<file path="src/rtl/multicycle_control.sv">
`default_nettype none
// ============================================================================
// Module      : multicycle_control
// Description : RV32I multi-cycle sequencer (FETCH/DECODE/EXECUTE/MEMORY/
//               WRITEBACK) with retired-instruction counter.
//               Optional macro ILLEGAL_TRAP_EN: unknown opcodes enter TRAP.
// Revision    : 1.0 - initial release
// ============================================================================
module multicycle_control #(
    parameter int BITWIDTH = 32
) (
    input  logic                clk,
    input  logic                rst_n,
    input  logic [6:0]          opcode,
    input  logic [2:0]          funct3,
    input  logic [4:0]          rd,
    input  logic                branch_taken,
    input  logic                imem_ready,
    input  logic                dmem_ready,
    output logic                imem_req,
    output logic                ir_write,
    output logic                dmem_req,
    output logic                dmem_we,
    output logic                reg_write,
    output logic                pc_write,
    output logic [1:0]          pc_sel,
    output logic                alu_src_imm,
    output logic [2:0]          alu_funct3,
    output logic [1:0]          wb_sel,
    output logic [2:0]          state,
    output logic [BITWIDTH-1:0] instret,
    output logic                illegal_instr
);

    localparam logic [2:0] C_ST_FETCH     = 3'd0;
    localparam logic [2:0] C_ST_DECODE    = 3'd1;
    localparam logic [2:0] C_ST_EXECUTE   = 3'd2;
    localparam logic [2:0] C_ST_MEMORY    = 3'd3;
    localparam logic [2:0] C_ST_WRITEBACK = 3'd4;
    localparam logic [2:0] C_ST_TRAP      = 3'd5;

    localparam logic [6:0] C_OP_LOAD   = 7'b0000011;
    localparam logic [6:0] C_OP_STORE  = 7'b0100011;
    localparam logic [6:0] C_OP_BRANCH = 7'b1100011;
    localparam logic [6:0] C_OP_OP     = 7'b0110011;
    localparam logic [6:0] C_OP_OPIMM  = 7'b0010011;
    localparam logic [6:0] C_OP_LUI    = 7'b0110111;
    localparam logic [6:0] C_OP_AUIPC  = 7'b0010111;
    localparam logic [6:0] C_OP_JAL    = 7'b1101111;
    localparam logic [6:0] C_OP_JALR   = 7'b1100111;

    logic [2:0]          state_q, state_d;
    logic [BITWIDTH-1:0] instret_q, instret_d;

    logic w_is_load, w_is_store, w_is_branch, w_is_jal, w_is_jalr;
    logic w_uses_imm, w_known, w_retire;

    always_comb begin
        w_is_load   = (opcode == C_OP_LOAD);
        w_is_store  = (opcode == C_OP_STORE);
        w_is_branch = (opcode == C_OP_BRANCH);
        w_is_jal    = (opcode == C_OP_JAL);
        w_is_jalr   = (opcode == C_OP_JALR);
        w_uses_imm  = (opcode == C_OP_OPIMM) || w_is_load || w_is_store ||
                      w_is_jalr || (opcode == C_OP_LUI) || (opcode == C_OP_AUIPC);
        w_known     = w_uses_imm || w_is_branch || w_is_jal || (opcode == C_OP_OP);
    end

    // One retirement per instruction: branch in EXECUTE, store in MEMORY,
    // everything else in WRITEBACK.
    always_comb begin
        w_retire = ((state_q == C_ST_EXECUTE) && w_is_branch) ||
                   ((state_q == C_ST_MEMORY) && w_is_store && dmem_ready) ||
                   (state_q == C_ST_WRITEBACK);
        instret_d = instret_q + {{(BITWIDTH-1){1'b0}}, w_retire};
    end

    // State register
    always_ff @(posedge clk or negedge rst_n) begin
        if (!rst_n) begin
            state_q   <= C_ST_FETCH;
            instret_q <= '0;
        end else begin
            state_q   <= state_d;
            instret_q <= instret_d;
        end
    end

    // Next-state logic
    always_comb begin
        state_d = state_q;
        case (state_q)
            C_ST_FETCH: begin
                if (imem_ready) state_d = C_ST_DECODE;
            end
            C_ST_DECODE: state_d = C_ST_EXECUTE;
            C_ST_EXECUTE: begin
                if (w_is_branch) begin
                    state_d = C_ST_FETCH;
                end else if (w_is_load || w_is_store) begin
                    state_d = C_ST_MEMORY;
                end else if (w_known) begin
                    state_d = C_ST_WRITEBACK;
                end else begin
`ifdef ILLEGAL_TRAP_EN
                    state_d = C_ST_TRAP;
`else
                    state_d = C_ST_WRITEBACK;
`endif
                end
            end
            C_ST_MEMORY: begin
                if (dmem_ready) state_d = w_is_store ? C_ST_FETCH : C_ST_WRITEBACK;
            end
            C_ST_WRITEBACK: state_d = C_ST_FETCH;
            C_ST_TRAP:      state_d = C_ST_TRAP;
            default:        state_d = C_ST_FETCH;
        endcase
    end

    // Output logic; everything is held low while reset is asserted.
    always_comb begin
        imem_req    = 1'b0;
        ir_write    = 1'b0;
        dmem_req    = 1'b0;
        dmem_we     = 1'b0;
        reg_write   = 1'b0;
        pc_write    = 1'b0;
        pc_sel      = 2'd0;
        alu_src_imm = 1'b0;
        alu_funct3  = 3'd0;
        wb_sel      = 2'd0;
        if (rst_n) begin
            case (state_q)
                C_ST_FETCH: begin
                    imem_req = 1'b1;
                    ir_write = imem_ready;
                end
                C_ST_EXECUTE: begin
                    alu_funct3  = funct3;
                    alu_src_imm = w_uses_imm;
                    if (w_is_branch) begin
                        pc_write = 1'b1;
                        pc_sel   = branch_taken ? 2'd1 : 2'd0;
                    end
                end
                C_ST_MEMORY: begin
                    dmem_req = 1'b1;
                    dmem_we  = w_is_store;
                    pc_write = w_is_store && dmem_ready;
                end
                C_ST_WRITEBACK: begin
                    // Unknown opcodes reach here only as NOPs: no register write.
                    reg_write = (rd != 5'd0) && w_known;
                    pc_write  = 1'b1;
                    if (w_is_jal) begin
                        pc_sel = 2'd1;
                        wb_sel = 2'd2;
                    end else if (w_is_jalr) begin
                        pc_sel = 2'd2;
                        wb_sel = 2'd2;
                    end else if (w_is_load) begin
                        wb_sel = 2'd1;
                    end
                end
                default: ;
            endcase
        end
    end

    assign state   = state_q;
    assign instret = instret_q;

`ifdef ILLEGAL_TRAP_EN
    logic illegal_q, illegal_d;

    always_comb begin
        illegal_d = illegal_q || ((state_q == C_ST_EXECUTE) && !w_known);
    end

    always_ff @(posedge clk or negedge rst_n) begin
        if (!rst_n) illegal_q <= 1'b0;
        else        illegal_q <= illegal_d;
    end

    assign illegal_instr = illegal_q;
`else
    assign illegal_instr = 1'b0;
`endif

endmodule
`default_nettype wire
</file>
<file path="config.mk">
export PLATFORM = ihp-sg13g2
export DESIGN_NAME = multicycle_control
export DESIGN_NICKNAME = d
export VERILOG_FILES = /design/src/rtl/multicycle_control.sv
export SDC_FILE = /design/constraint.sdc
export NUM_CORES = 1
export LEC_CHECK = 0
export ABC_AREA = 1
export BUFFER_PORTS_ARGS = -buffer_cell sg13g2_buf_2
export CORE_UTILIZATION = 52
export CTS_BUF_LIST = sg13g2_buf_8
export CTS_CLUSTER_SIZE = 8
export DETAILED_ROUTE_END_ITERATION = 12
export PLACE_DENSITY = 0.82
export SLEW_MARGIN = 40
export SYNTH_ARGS = -nofsm -noshare
export SYNTH_HDL_FRONTEND = slang
export SYNTH_SLANG_ARGS = --single-unit
</file>
<file path="constraint.sdc">
create_clock -name clk -period 3.1 [get_ports clk]
set_input_delay 0.31 -clock clk [delete_from_list [all_inputs] [get_ports clk]]
set_output_delay 0.31 -clock clk [all_outputs]
set_load 0.02 [all_outputs]
</file>
==> impl_table.tex, run 1 <==
\begin{tabular}{lr}
\hline
Metric & Value \\
\hline
\multicolumn{2}{l}{\textbf{Setup path}} \\
Arrival time worst endpoint & between 2000 and 3000 ps \\
Data required time of the worst path & 3150 ps \\
Worst Path Class, Setup & in -> reg \\
Nature of the critical path endpoint & register \\
Source of the worst register-to-register timing path & state[0] \\
Sort of element at the start of the critical path & primary input \\
Worst Setup SP & opcode[3] \\
Max Fanout on Critical Path & 7 \\
\multicolumn{2}{l}{\textbf{Synthesis}} \\
Post-synth net total & 223 \\
Count of yosys warnings during synthesis & 1 \\
Commonest cells in the netlist & sg13g2\_dfrbpq\_1 (35), sg13g2\_inv\_1 (32), sg13g2\_a21oi\_1 (15), sg13g2\_nand2\_1 (15), sg13g2\_nor2\_1 (15) \\
Average size of a mapped cell & 15.94 um\^{}2 \\
Prevailing post-synth register cell & sg13g2\_dfrbpq\_1 \\
Sequential element share of the synthesized area & 53.00\% \\
Flop and latch count out of synthesis & 35 \\
Summed instance area of the synthesized netlist & approximately 3200 um\^{}2 \\
Most frequent cell after synthesis & sg13g2\_dfrbpq\_1 \\
Synth area leaders & sg13g2\_dfrbpq\_1 (53\%), sg13g2\_inv\_1 (5.4\%), sg13g2\_xnor2\_1 (4.9\%), sg13g2\_a21oi\_1 (4.2\%), sg13g2\_nand3\_1 (3.6\%) \\
Cells after Synth & a little over 200 \\
Top-area cell type share of the netlist area & 53.00\% \\
Number of different library cells in the post-synthesis netlist & 25 \\
Cell accounting for the most synthesized area & sg13g2\_dfrbpq\_1 \\
\multicolumn{2}{l}{\textbf{Floorplanning}} \\
I/O pin count & 70 \\
Die extent in y & approximately 110 um \\
TAP cells & 0 \\
Number of core rows & 20 \\
Die Outline Area & 12970 um\^{}2 \\
Initial Util & a little over half \\
Core region area & 5915 um\^{}2 \\
Die Wd & between 100 and 150 um \\
\multicolumn{2}{l}{\textbf{Timing}} \\
Achievable frequency & 362.4 MHz \\
Worst slew margin relative to its limit & between 90 and 100\% \\
Tcrit/Tclk final & approximately nine tenths \\
Pins over their fanout limit & 0 \\
Worst Clk Skew & 1.717 ps \\
Min Tclk post-route & 2759 ps \\
Post-Route Hold Slack & 289.0 ps \\
Least-Margin Pin Slew & 246.2 ps \\
Hold Vio Cnt, Final & 0 \\
Least setup slack across all paths after layout & 340.5 ps \\
Max Transition Viols Final & 0 \\
Count of final setup violators & 0 \\
\multicolumn{2}{l}{\textbf{Clock tree}} \\
Clock transition at path regs & 30 ps \\
Skew-Pair Late Insertion Delay & around 170 ps \\
Clock buffer count from CTS & 9 \\
CTS max path bufs & 2 \\
Hold\_buf cts & 0 \\
Root cell of the clock tree & sg13g2\_buf\_8 \\
TritonCTS sink count & 35 \\
H-Tree Depth & 3 \\
Post-cts repair resize count & 0 \\
Clock tree from TritonCTS & done \\
\multicolumn{2}{l}{\textbf{Min path}} \\
Class of the tightest hold or removal check & reg -> reg \\
Critical hold path startpoint & instret[14] \\
\multicolumn{2}{l}{\textbf{Power and ir drop}} \\
Peak ir drop on the vdd network & 2.104 mV \\
Leakage power & $\sim$140 nW \\
Overall Power & 1.220 mW \\
Power density relative to cell area & just under 300 nW/um\^{}2 \\
\multicolumn{2}{l}{\textbf{Run}} \\
Max Cap Viol & 0 \\
\multicolumn{2}{l}{\textbf{Layout}} \\
Final core utilization & 70.21\% \\
Final net count & between 300 and 400 \\
\# fillers & $\sim$290 \\
Total inserted antenna cells & 0 \\
Signed area change from the synthesized netlist to the final layout & 28.38\% \\
Share of layout cells above drive strength 1 & 31.06\% \\
Final instance area & $\sim$4200 um\^{}2 \\
\multicolumn{2}{l}{\textbf{Placement}} \\
Placer congestion estimate & about 0.49 \\
Placement-stage worst setup slack & 2.942 ps \\
Port Buffers & between 60 and 70 \\
HPWL after detailed placement & 4.887 mm \\
Cell area after placement & between 3000 and 4000 um\^{}2 \\
\multicolumn{2}{l}{\textbf{Status}} \\
Outcome & completed \\
\multicolumn{2}{l}{\textbf{Global route}} \\
First-pass GRT wire length & 9.568 mm \\
Largest net degree at the start of global routing & 9 \\
Initial antenna violation count & 0 \\
Vias in the first global route & 1567 \\
Total track usage & 6.751\% \\
Remaining global-route overflow & 0 \\
\multicolumn{2}{l}{\textbf{Detailed routing}} \\
Detailed-router iteration count before antenna repair & 4 \\
Via/cell ratio & between 5 and 6 \\
Antenna Nets Post-Route & 0 \\
Post-Route WL & 6.084 mm \\
WL/cell & 20.76 um \\
First DRT Iteration DRCs & 53 \\
Via Count & around 1500 \\
Residual DRC & 0 \\
\hline
\end{tabular}
[timing repair]
action                                 4_1_cts  5_1_grt
setup endpoints to repair                    0        6
endpoints found under the hold margin        0        0
setup buffers                                0        5
[cell type report]
cell class                      count  area (um^2)  share of cell area [%]
Clock buffer                        9        212.3                   5.111
Inverter                           35        199.6                   4.806
Clock inverter                      5        27.22                  0.6553
Tie cell                            1        7.258                  0.1747
Timing Repair Buffer               77        685.8                   16.51
Multi-Input combinational cell    131         1306                   31.45
Sequential cell                    35         1715                   41.28
[through the flow]
step	instances	TNS, ps
finish	293	0
global route	293	-15.16
floorplan	203	0
CTS	288	0
global placement	274	0
detailed placement	274	0
[sequential cells by signal (all words and copies together) (netlist names)]
name,flops
instret,32
state,3
[cell usage in the layout, fill, tap and decap left out]
| master | Yosys | routed |
|---|---|---|
| sg13g2_buf_2 | 0 | 70 |
| sg13g2_inv_1 | 32 | 37 |
| sg13g2_dfrbpq_1 | 35 | 35 |
| sg13g2_nand2_1 | 15 | 15 |
| sg13g2_nor2_1 | 15 | 15 |
| sg13g2_a21oi_1 | 15 | 15 |
| sg13g2_nand3_1 | 13 | 13 |
| sg13g2_nor3_1 | 11 | 11 |
| sg13g2_xnor2_1 | 11 | 11 |
| sg13g2_nor2b_1 | 10 | 10 |
| sg13g2_buf_8 | 0 | 9 |
| sg13g2_xor2_1 | 8 | 8 |
| sg13g2_o21ai_1 | 7 | 7 |
| sg13g2_buf_1 | 1 | 7 |
| sg13g2_nor3_2 | 6 | 6 |
| sg13g2_nand4_1 | 5 | 5 |
| sg13g2_and2_1 | 5 | 5 |
| sg13g2_nand2b_1 | 4 | 4 |
| sg13g2_inv_2 | 2 | 2 |
| sg13g2_nor2b_2 | 1 | 1 |
| sg13g2_inv_4 | 1 | 1 |
| sg13g2_nand2_2 | 1 | 1 |
| sg13g2_and3_1 | 1 | 1 |
| sg13g2_nor4_1 | 1 | 1 |
| sg13g2_nor2_2 | 1 | 1 |
| sg13g2_nand3b_1 | 1 | 1 |
| sg13g2_tielo | 1 | 1 |
[path summary, 6_finish.rpt]
kind / end / slack (ps) / depth (start not counted)
min reg2reg: instret[14] / 290 / 1
max: instret[28] / 340 / 18
min: instret[14] / 290 / 1
max in group asynchronous: instret[12] / 2180 / 3
max reg2reg: instret[28] / 350 / 16
min in group asynchronous: instret[17] / 390 / 1
[critical path, cell delays in order]
cell and delay (ps):
sg13g2_buf_2 70, sg13g2_inv_4 30, sg13g2_nand3_1 130, sg13g2_nor3_2 130, sg13g2_nand3_1 150, sg13g2_nand2_2 80, sg13g2_nand4_1 210, sg13g2_nor3_2 200
sg13g2_nand4_1 230, sg13g2_nor3_2 250, sg13g2_nand4_1 150, sg13g2_buf_2 110, sg13g2_nor3_2 220, sg13g2_nand4_1 150, sg13g2_buf_2 120, sg13g2_nor2_2 90
sg13g2_nand2_1 70, sg13g2_xnor2_1 90
[per-layer routing]
layer	GRT usage [%]	wire length, um	up-vias
Metal1	-	-	858
Metal2	18.13	3580	673
Metal3	9.849	2478	13
Metal4	0	25	0
Metal5	0	0	-
[cells by family after synthesis]
| group | count (synthesis) | share of synthesized area [%] |
|---|---|---|
| AO/OA/AOI/OAI | 22 | 6.169 |
| XOR/XNOR | 19 | 8.525 |
| AND/OR/NAND/NOR | 90 | 25.69 |
| flip-flops | 35 | 53.00 |
| other | 1 | 0.2243 |
| buffers and inverters | 36 | 6.394 |
[power by group]
part | internal, mW | total [mW] | switching (mW)
Sequential | 0.669 | 0.699 | 0.0304
Combinational | 0.0757 | 0.184 | 0.108
Clock | 0.217 | 0.337 | 0.119
Total | 0.962 | 1.22 | 0.258
No activity file was read; power rests on OpenSTA's default activity.
==> inputs of run 2 (changes only) <==
ABC_AREA = default   (was 1)
==> run 2 against run 1 <==
Synthesized cell count down 6.4%. Die area grew 2.9%. Highest routed layer unchanged. Clock skew grew 1.6 ps. Critical path type is now in -> out. Worst hold slack got worse by 5.3 ps.
==> impl_table.tex, run 2 <==
\begin{tabular}{lr}
\hline
Metric & Value \\
\hline
\multicolumn{2}{l}{\textbf{Detailed routing}} \\
Via/cell ratio & 5.856 (+11\%) \\
Residual DRC & 0 (unchanged) \\
Metal4 Routed Length & 135 um (+440\%) \\
Metal3 routed wirelength & 2.889 mm (+17\%) \\
Metal2 Wirelength & 3.960 mm (+11\%) \\
Via Count & 1628 (+5.4\%) \\
Post-Route WL & 6.986 mm (+15\%) \\
Antenna Nets Post-Route & 0 (unchanged) \\
WL/cell & 25.13 um (+21\%) \\
First DRT Iteration DRCs & 122 (+130\%) \\
Detailed-router iteration count before antenna repair & 5 (+1) \\
\multicolumn{2}{l}{\textbf{Power and ir drop}} \\
Part of the total power dissipated in combinational logic & 14.8\% (-0.3 points) \\
Leakage power & 141.0 nW (+2.0\%) \\
Power density relative to cell area & 284.7 nW/um\^{}2 (-3.1\%) \\
Fraction of power consumed by sequential logic & 56.7\% (-0.6 points) \\
Net switching fraction of the power & 21.43\% (+0.29 points) \\
Peak ir drop on the vdd network & 2.584 mV (+23\%) \\
Switching component of the power & 0.2596 mW (+0.64\%) \\
Clock power frac & 28.5\% (+0.9 points) \\
Internal power summed over all cells & 0.9517 mW (-1.1\%) \\
\multicolumn{2}{l}{\textbf{Synthesis}} \\
Top-area cell type share of the netlist area & 50.83\% (-2.2 points) \\
Sequential element share of the synthesized area & 50.83\% (-2.2 points) \\
Cells after Synth & 190 (-6.4\%) \\
Post-synth net total & 210 (-5.8\%) \\
Average size of a mapped cell & 17.75 um\^{}2 (+11\%) \\
Most frequent cell after synthesis & sg13g2\_dfrbpq\_1 \\
Commonest cells in the netlist & sg13g2\_dfrbpq\_1 (35), sg13g2\_xnor2\_1 (22), sg13g2\_nand3\_1 (14) \\
Number of different library cells in the post-synthesis netlist & 27 (+8.0\%) \\
Prevailing post-synth register cell & sg13g2\_dfrbpq\_1 \\
Summed instance area of the synthesized netlist & 3373 um\^{}2 (+4.3\%) \\
Count of yosys warnings during synthesis & 1 (unchanged) \\
Cell accounting for the most synthesized area & sg13g2\_dfrbpq\_1 \\
Synth area leaders & sg13g2\_dfrbpq\_1 (51\%), sg13g2\_xnor2\_1 (9.5\%), sg13g2\_xor2\_1 (4.3\%), sg13g2\_nand3\_1 (3.8\%), sg13g2\_nor3\_1 (3.5\%) \\
Flop and latch count out of synthesis & 35 (unchanged) \\
\multicolumn{2}{l}{\textbf{Timing}} \\
Tcrit/Tclk final & 58.51\% (-31 points) \\
Least-Margin Pin Slew & 304.9 ps (+58.70 ps) \\
Worst slew margin relative to its limit & 87.84\% (-2.3 points) \\
Hold Vio Cnt, Final & 0 (unchanged) \\
Max Transition Viols Final & 0 (unchanged) \\
RSZ-0062 raised after global routing & false \\
Min Tclk post-route & 1814 ps (-945.7 ps) \\
Setup TNS & 0 ps (unchanged) \\
Achievable frequency & 551.3 MHz (+52\%) \\
Pins over their fanout limit & 0 (unchanged) \\
Worst Clk Skew & 3.361 ps (+1.643 ps) \\
Count of final setup violators & 0 (unchanged) \\
\multicolumn{2}{l}{\textbf{Floorplanning}} \\
Core region area & 6060 um\^{}2 (+2.5\%) \\
Die extent in y & 115.5 um (+1.5\%) \\
Initial Util & 55.66\% (+0.97 points) \\
Die Outline Area & 13350 um\^{}2 (+2.9\%) \\
I/O pin count & 70 (unchanged) \\
Number of core rows & 20 (unchanged) \\
TAP cells & 0 (unchanged) \\
Die Wd & 115.5 um (+1.5\%) \\
\multicolumn{2}{l}{\textbf{Setup path}} \\
Worst Setup SP & opcode[3] \\
Source of the worst register-to-register timing path & instret[10] \\
End point of the critical path & pc\_write \\
Data required time of the worst path & 2790 ps (-360 ps) \\
Max Fanout on Critical Path & 5 (-2) \\
Nature of the critical path endpoint & primary output \\
Sort of element at the start of the critical path & primary input \\
Arrival time worst endpoint & 1500 ps (-1310 ps) \\
Capturing point of the worst reg2reg path & instret[31] \\
Reg-to-reg setup timing slack & 1440 ps (+1090 ps) \\
Worst Path Class, Setup & in -> out \\
Count of cells along the worst register-to-register path & 6 (-10) \\
\multicolumn{2}{l}{\textbf{Placement}} \\
Placer congestion estimate & 0.4863 (-0.92\%) \\
Cell area after placement & 4015 um\^{}2 (+3.7\%) \\
HPWL after detailed placement & 5.641 mm (+15\%) \\
Port Buffers & 68 (unchanged) \\
\multicolumn{2}{l}{\textbf{Min path}} \\
Class of the tightest hold or removal check & reg -> reg \\
Critical hold path startpoint & instret[31] \\
\multicolumn{2}{l}{\textbf{Clock tree}} \\
CTS max path bufs & 2 (unchanged) \\
TritonCTS sink count & 35 (unchanged) \\
Clock transition at path regs & 30 ps (about the same) \\
Skew-Pair Late Insertion Delay & 170 ps (about the same) \\
Post-cts repair resize count & 0 (unchanged) \\
Hold\_buf cts & 0 (unchanged) \\
Root cell of the clock tree & sg13g2\_buf\_8 \\
Post-CTS setup-driven buffer insertion count & 0 (unchanged) \\
Clock tree from TritonCTS & done \\
H-Tree Depth & 3 (unchanged) \\
Clock buffer count from CTS & 9 (unchanged) \\
\multicolumn{2}{l}{\textbf{Run}} \\
Max Cap Viol & 0 (unchanged) \\
\multicolumn{2}{l}{\textbf{Layout}} \\
\# fillers & 284 (-2.4\%) \\
Most frequent cells in the layout & sg13g2\_buf\_2 (68), sg13g2\_dfrbpq\_1 (35), sg13g2\_xnor2\_1 (22), sg13g2\_inv\_1 (16), sg13g2\_nand3\_1 (14) \\
Signed area change from the synthesized netlist to the final layout & 26.14\% \\
Final net count & 295 (-4.8\%) \\
Most common cell after layout, fill and taps aside & sg13g2\_buf\_2 \\
Flip-flop count of the largest register, all copies and words added & 32 (unchanged) \\
Share of layout cells above drive strength 1 & 29.50\% (-1.6 points) \\
Final instance area & 4255 um\^{}2 (+2.4\%) \\
Total inserted antenna cells & 0 (unchanged) \\
\multicolumn{2}{l}{\textbf{Status}} \\
Outcome & completed \\
\multicolumn{2}{l}{\textbf{Global route}} \\
Total track usage & 7.178\% (+0.43 points) \\
Remaining global-route overflow & 0 (unchanged) \\
Vias in the first global route & 1647 (+5.1\%) \\
Largest net degree at the start of global routing & 9 (unchanged) \\
First-pass GRT wire length & 10.74 mm (+12\%) \\
Initial antenna violation count & 0 (unchanged) \\
\hline
\end{tabular}
==> run 2: power by group through the flow <==
| stage | clock [mW] | combinational (mW) | sequential, mW |
|---|---|---|---|
| 2_1_floorplan | 0 | 0.0739 | 0.717 |
| 3_3_place_gp | 0 | 0.178 | 0.691 |
| 3_5_place_dp | 0 | 0.181 | 0.692 |
| 4_1_cts | 0.350 | 0.181 | 0.688 |
| 5_1_grt | 0.369 | 0.193 | 0.693 |
| 6_report | 0.345 | 0.179 | 0.687 |
==> run 2: layout make-up <==
class | instances | area (um^2) | share of cell area, %
Clock inverter | 5 | 27.22 | 0.6397
Multi-Input combinational cell | 139 | 1544 | 36.29
Inverter | 11 | 59.88 | 1.407
Sequential cell | 35 | 1715 | 40.30
Clock buffer | 9 | 212.3 | 4.989
Timing Repair Buffer | 78 | 689.5 | 16.20
Tie cell | 1 | 7.258 | 0.1706
==> run 2: how the worst min path moves through the flow <==
stage             endpoint  slack (ps)  cells past startpoint
2_1_floorplan  instret[31]         320                      1
3_3_place_gp   instret[31]         270                      1
3_5_place_dp   instret[13]         280                      1
4_1_cts        instret[13]         290                      1
5_1_grt         instret[3]         300                      1
6_report       instret[31]         280                      1
==> run 2: per-stage QoR <==
step	cells	hold slack [ps]	setup slack (ps)	util, %	power, mW
floorplan	190	315.9	1564	-	0.7908
global placement	264	269.7	1278	66.26	0.8686
detailed placement	264	278.2	1181	66.26	0.8729
CTS	278	286.3	1293	70.21	1.218
global route	278	297.9	1150	70.21	1.256
finish	278	283.7	1286	70.21	1.211
==> run 2: routing by layer <==
| metal | share of wire (%) | track usage, % | up-vias |
|---|---|---|---|
| Metal3 | 41 | 10.45 | 24 |
| Metal1 | - | - | 865 |
| Metal2 | 57 | 19.33 | 739 |
| Metal5 | 0 | 0 | - |
| Metal4 | 1.9 | 0.1050 | 0 |
==> run 2: logic make-up after synthesis <==
group           Yosys count  synth area share [%]
simple gates             92                 27.27
xor+xnor                 32                 13.77
other cells               1                0.2152
buf+inv                  15                 3.174
compound gates           15                 4.734
flops                    35                 50.83
==> run 2: critical path, cell delays in order <==
cell	delay, ps
sg13g2_buf_2	70
sg13g2_nand3b_1	210
sg13g2_nor4_2	270
sg13g2_nand4_1	270
sg13g2_nand2_1	160
sg13g2_and2_1	120
sg13g2_buf_2	90
==> inputs of run 3 (changes only) <==
CORE_UTILIZATION = 47   (was 52)
PLACE_DENSITY = 0.78   (was 0.82)
clock period = 1.6 ns   (was 3.1 ns; I/O delays follow)
==> run 3 against run 2 <==
Utilization fell by 8.0 points. Critical path type is now reg -> reg. Critical path depth stayed put. Clock power rose by 92%. Worst hold slack worse by 73 ps. Critical endpoint is now instret[22]. Design area up 2.2%. First-iteration DRC count is 43% lower.
==> impl_table.tex, run 3 (synthesis gave the netlist of run 2 again) <==
\begin{tabular}{lr}
\hline
Metric & Value \\
\hline
\multicolumn{2}{l}{\textbf{Layout}} \\
Signed area change from the synthesized netlist to the final layout & 28.89\% \\
Total inserted antenna cells & 0 (unchanged) \\
Final net count & 306 (+3.7\%) \\
Flip-flop count of the largest register, all copies and words added & 32 (unchanged) \\
Final instance area & 4347 um\^{}2 (+2.2\%) \\
Final core utilization & 62.23\% (-8.0 points) \\
Share of layout cells above drive strength 1 & 29.07\% (-0.43 points) \\
Most common cell after layout, fill and taps aside & sg13g2\_buf\_2 \\
Most frequent cells in the layout & sg13g2\_buf\_2 (69), sg13g2\_dfrbpq\_1 (35), sg13g2\_xnor2\_1 (22), sg13g2\_buf\_1 (20), sg13g2\_inv\_1 (16) \\
Final non-filler cell total & 289 (+4.0\%) \\
\# fillers & 365 (+29\%) \\
\multicolumn{2}{l}{\textbf{Floorplanning}} \\
TAP cells & 0 (unchanged) \\
Number of core rows & 22 (+10\%) \\
Initial Util & 48.29\% (-7.4 points) \\
Die extent in y & 119.7 um (+3.6\%) \\
Core region area & 6985 um\^{}2 (+15\%) \\
Die Wd & 119.7 um (+3.6\%) \\
I/O pin count & 70 (unchanged) \\
Die Outline Area & 14330 um\^{}2 (+7.4\%) \\
\multicolumn{2}{l}{\textbf{Placement}} \\
Cell area after placement & 4097 um\^{}2 (+2.0\%) \\
Placer congestion estimate & 0.5799 (+19\%) \\
Port Buffers & 68 (unchanged) \\
HPWL after detailed placement & 5.631 mm (-0.18\%) \\
Number of placed instances with taps included & 275 (+4.2\%) \\
\multicolumn{2}{l}{\textbf{Setup path}} \\
Nature of the critical path endpoint & register \\
Data required time of the worst path & 1640 ps (-1150 ps) \\
Max Fanout on Critical Path & 6 (+1) \\
Sort of element at the start of the critical path & register \\
Arrival time worst endpoint & 1550 ps (+50 ps) \\
Worst Path Class, Setup & reg -> reg \\
\multicolumn{2}{l}{\textbf{Timing}} \\
Worst Clk Skew & 2.077 ps (-1.284 ps) \\
Hold Vio Cnt, Final & 0 (unchanged) \\
Worst slew margin relative to its limit & 91.08\% (+3.2 points) \\
Pins over their fanout limit & 0 (unchanged) \\
Count of final setup violators & 0 (unchanged) \\
Achievable frequency & about 660 MHz \\
Min Tclk post-route & 1512 ps \\
Max Transition Viols Final & 0 (unchanged) \\
Setup TNS & 0 ps (unchanged) \\
Tcrit/Tclk final & 94.51\% \\
RSZ-0062 raised after global routing & true \\
Least-Margin Pin Slew & 223.7 ps (-81.16 ps) \\
\multicolumn{2}{l}{\textbf{Min path}} \\
Class of the tightest hold or removal check & in -> async \\
\multicolumn{2}{l}{\textbf{Global route}} \\
Vias in the first global route & 1675 (+1.7\%) \\
Initial antenna violation count & 0 (unchanged) \\
Remaining global-route overflow & 0 (unchanged) \\
Total track usage & 6.801\% (-0.38 points) \\
Largest net degree at the start of global routing & 9 (unchanged) \\
First-pass GRT wire length & 10.74 mm (about the same) \\
\multicolumn{2}{l}{\textbf{Detailed routing}} \\
Via/cell ratio & 5.779 (-1.3\%) \\
Detailed-router iteration count before antenna repair & 4 (-1) \\
Post-Route WL & 6.981 mm (about the same) \\
First DRT Iteration DRCs & 70 (-43\%) \\
Antenna Nets Post-Route & 0 (unchanged) \\
Via Count & 1670 (+2.6\%) \\
WL/cell & 24.16 um (-3.9\%) \\
Residual DRC & 0 (unchanged) \\
\multicolumn{2}{l}{\textbf{Status}} \\
Outcome & completed \\
\multicolumn{2}{l}{\textbf{Power and ir drop}} \\
Peak ir drop on the vdd network & 6.861 mV (+170\%) \\
Power density relative to cell area & 539.6 nW/um\^{}2 (+90\%) \\
Leakage power & 191.0 nW (+36\%) \\
\multicolumn{2}{l}{\textbf{Clock tree}} \\
Skew-Pair Late Insertion Delay & 170 ps (about the same) \\
Clock buffer count from CTS & 9 (unchanged) \\
TritonCTS sink count & 35 (unchanged) \\
Hold\_buf cts & 0 (unchanged) \\
Clock tree from TritonCTS & done \\
Clock transition at path regs & 30 ps (about the same) \\
CTS max path bufs & 2 (unchanged) \\
H-Tree Depth & 3 (unchanged) \\
Root cell of the clock tree & sg13g2\_buf\_8 \\
\multicolumn{2}{l}{\textbf{Run}} \\
Max Cap Viol & 0 (unchanged) \\
\hline
\end{tabular}
==> run 3: cell types whose count changed in the layout (fill, tap and decap cells not counted) <==
cell / before / now
sg13g2_buf_1: 10 / 20
sg13g2_buf_2: 68 / 69
sg13g2_nor4_1: 8 / 7
sg13g2_nor4_2: 3 / 4
==> run 3: timing repair <==
action,CTS,global route
gates resized for setup,0,1
setup endpoints to repair,0,2
hold endpoints to repair,0,0
setup buffers,0,0
==> run 3: area by class of cell <==
| cell class | count | area [um^2] | area share (%) |
|---|---|---|---|
| Inverter | 11 | 59.88 | 1.377 |
| Timing Repair Buffer | 89 | 771.1 | 17.74 |
| Multi-Input combinational cell | 139 | 1555 | 35.77 |
| Clock inverter | 5 | 27.22 | 0.6260 |
| Tie cell | 1 | 7.258 | 0.1669 |
| Clock buffer | 9 | 212.3 | 4.883 |
| Sequential cell | 35 | 1715 | 39.44 |
==> run 3: final timing paths <==
| kind | to | slack, ps | cells past startpoint | from |
|---|---|---|---|---|
| max reg2reg | instret[22] | 90 | 7 | instret[10] |
| min in group clk | state[1] | 270 | 3 | dmem_ready |
| min | instret[5] | 210 | 1 | rst_n |
| max in group asynchronous | instret[22] | 720 | 4 | rst_n |
| max | instret[22] | 90 | 7 | instret[10] |
| min reg2reg | instret[31] | 270 | 1 | instret[31] |
==> run 3: critical path, stage by stage (launching register included) <==
cell	delay, ps
sg13g2_dfrbpq_1	240
sg13g2_nand4_1	240
sg13g2_buf_1	150
sg13g2_nor2_1	110
sg13g2_nand3_1	240
sg13g2_buf_1	140
sg13g2_nor4_2	150
sg13g2_xor2_1	130
==> run 3: per-layer routing <==
layer	part of all wire [%]	track usage [%]	routed length, um
Metal5	0	0	0
Metal3	46	10.26	3198
Metal4	1.5	0.06680	102
Metal2	53	17.80	3680
==> run 3: per-stage QoR <==
step | hold slack [ps] | setup WS, ps | power [mW]
2_1_floorplan | 257.0 | 183.5 | 1.532
3_3_place_gp | 266.1 | 168.4 | 1.688
3_5_place_dp | 268.5 | 112.0 | 1.696
4_1_cts | 208.2 | 149.8 | 2.360
5_1_grt | 205.7 | -26.10 | 2.430
6_report | 210.6 | 87.87 | 2.346
==> run 3: power breakdown <==
part           switching, mW  internal [mW]  total, mW
clock network          0.242          0.422      0.664
logic                  0.202          0.149      0.351
registers             0.0546           1.28       1.33
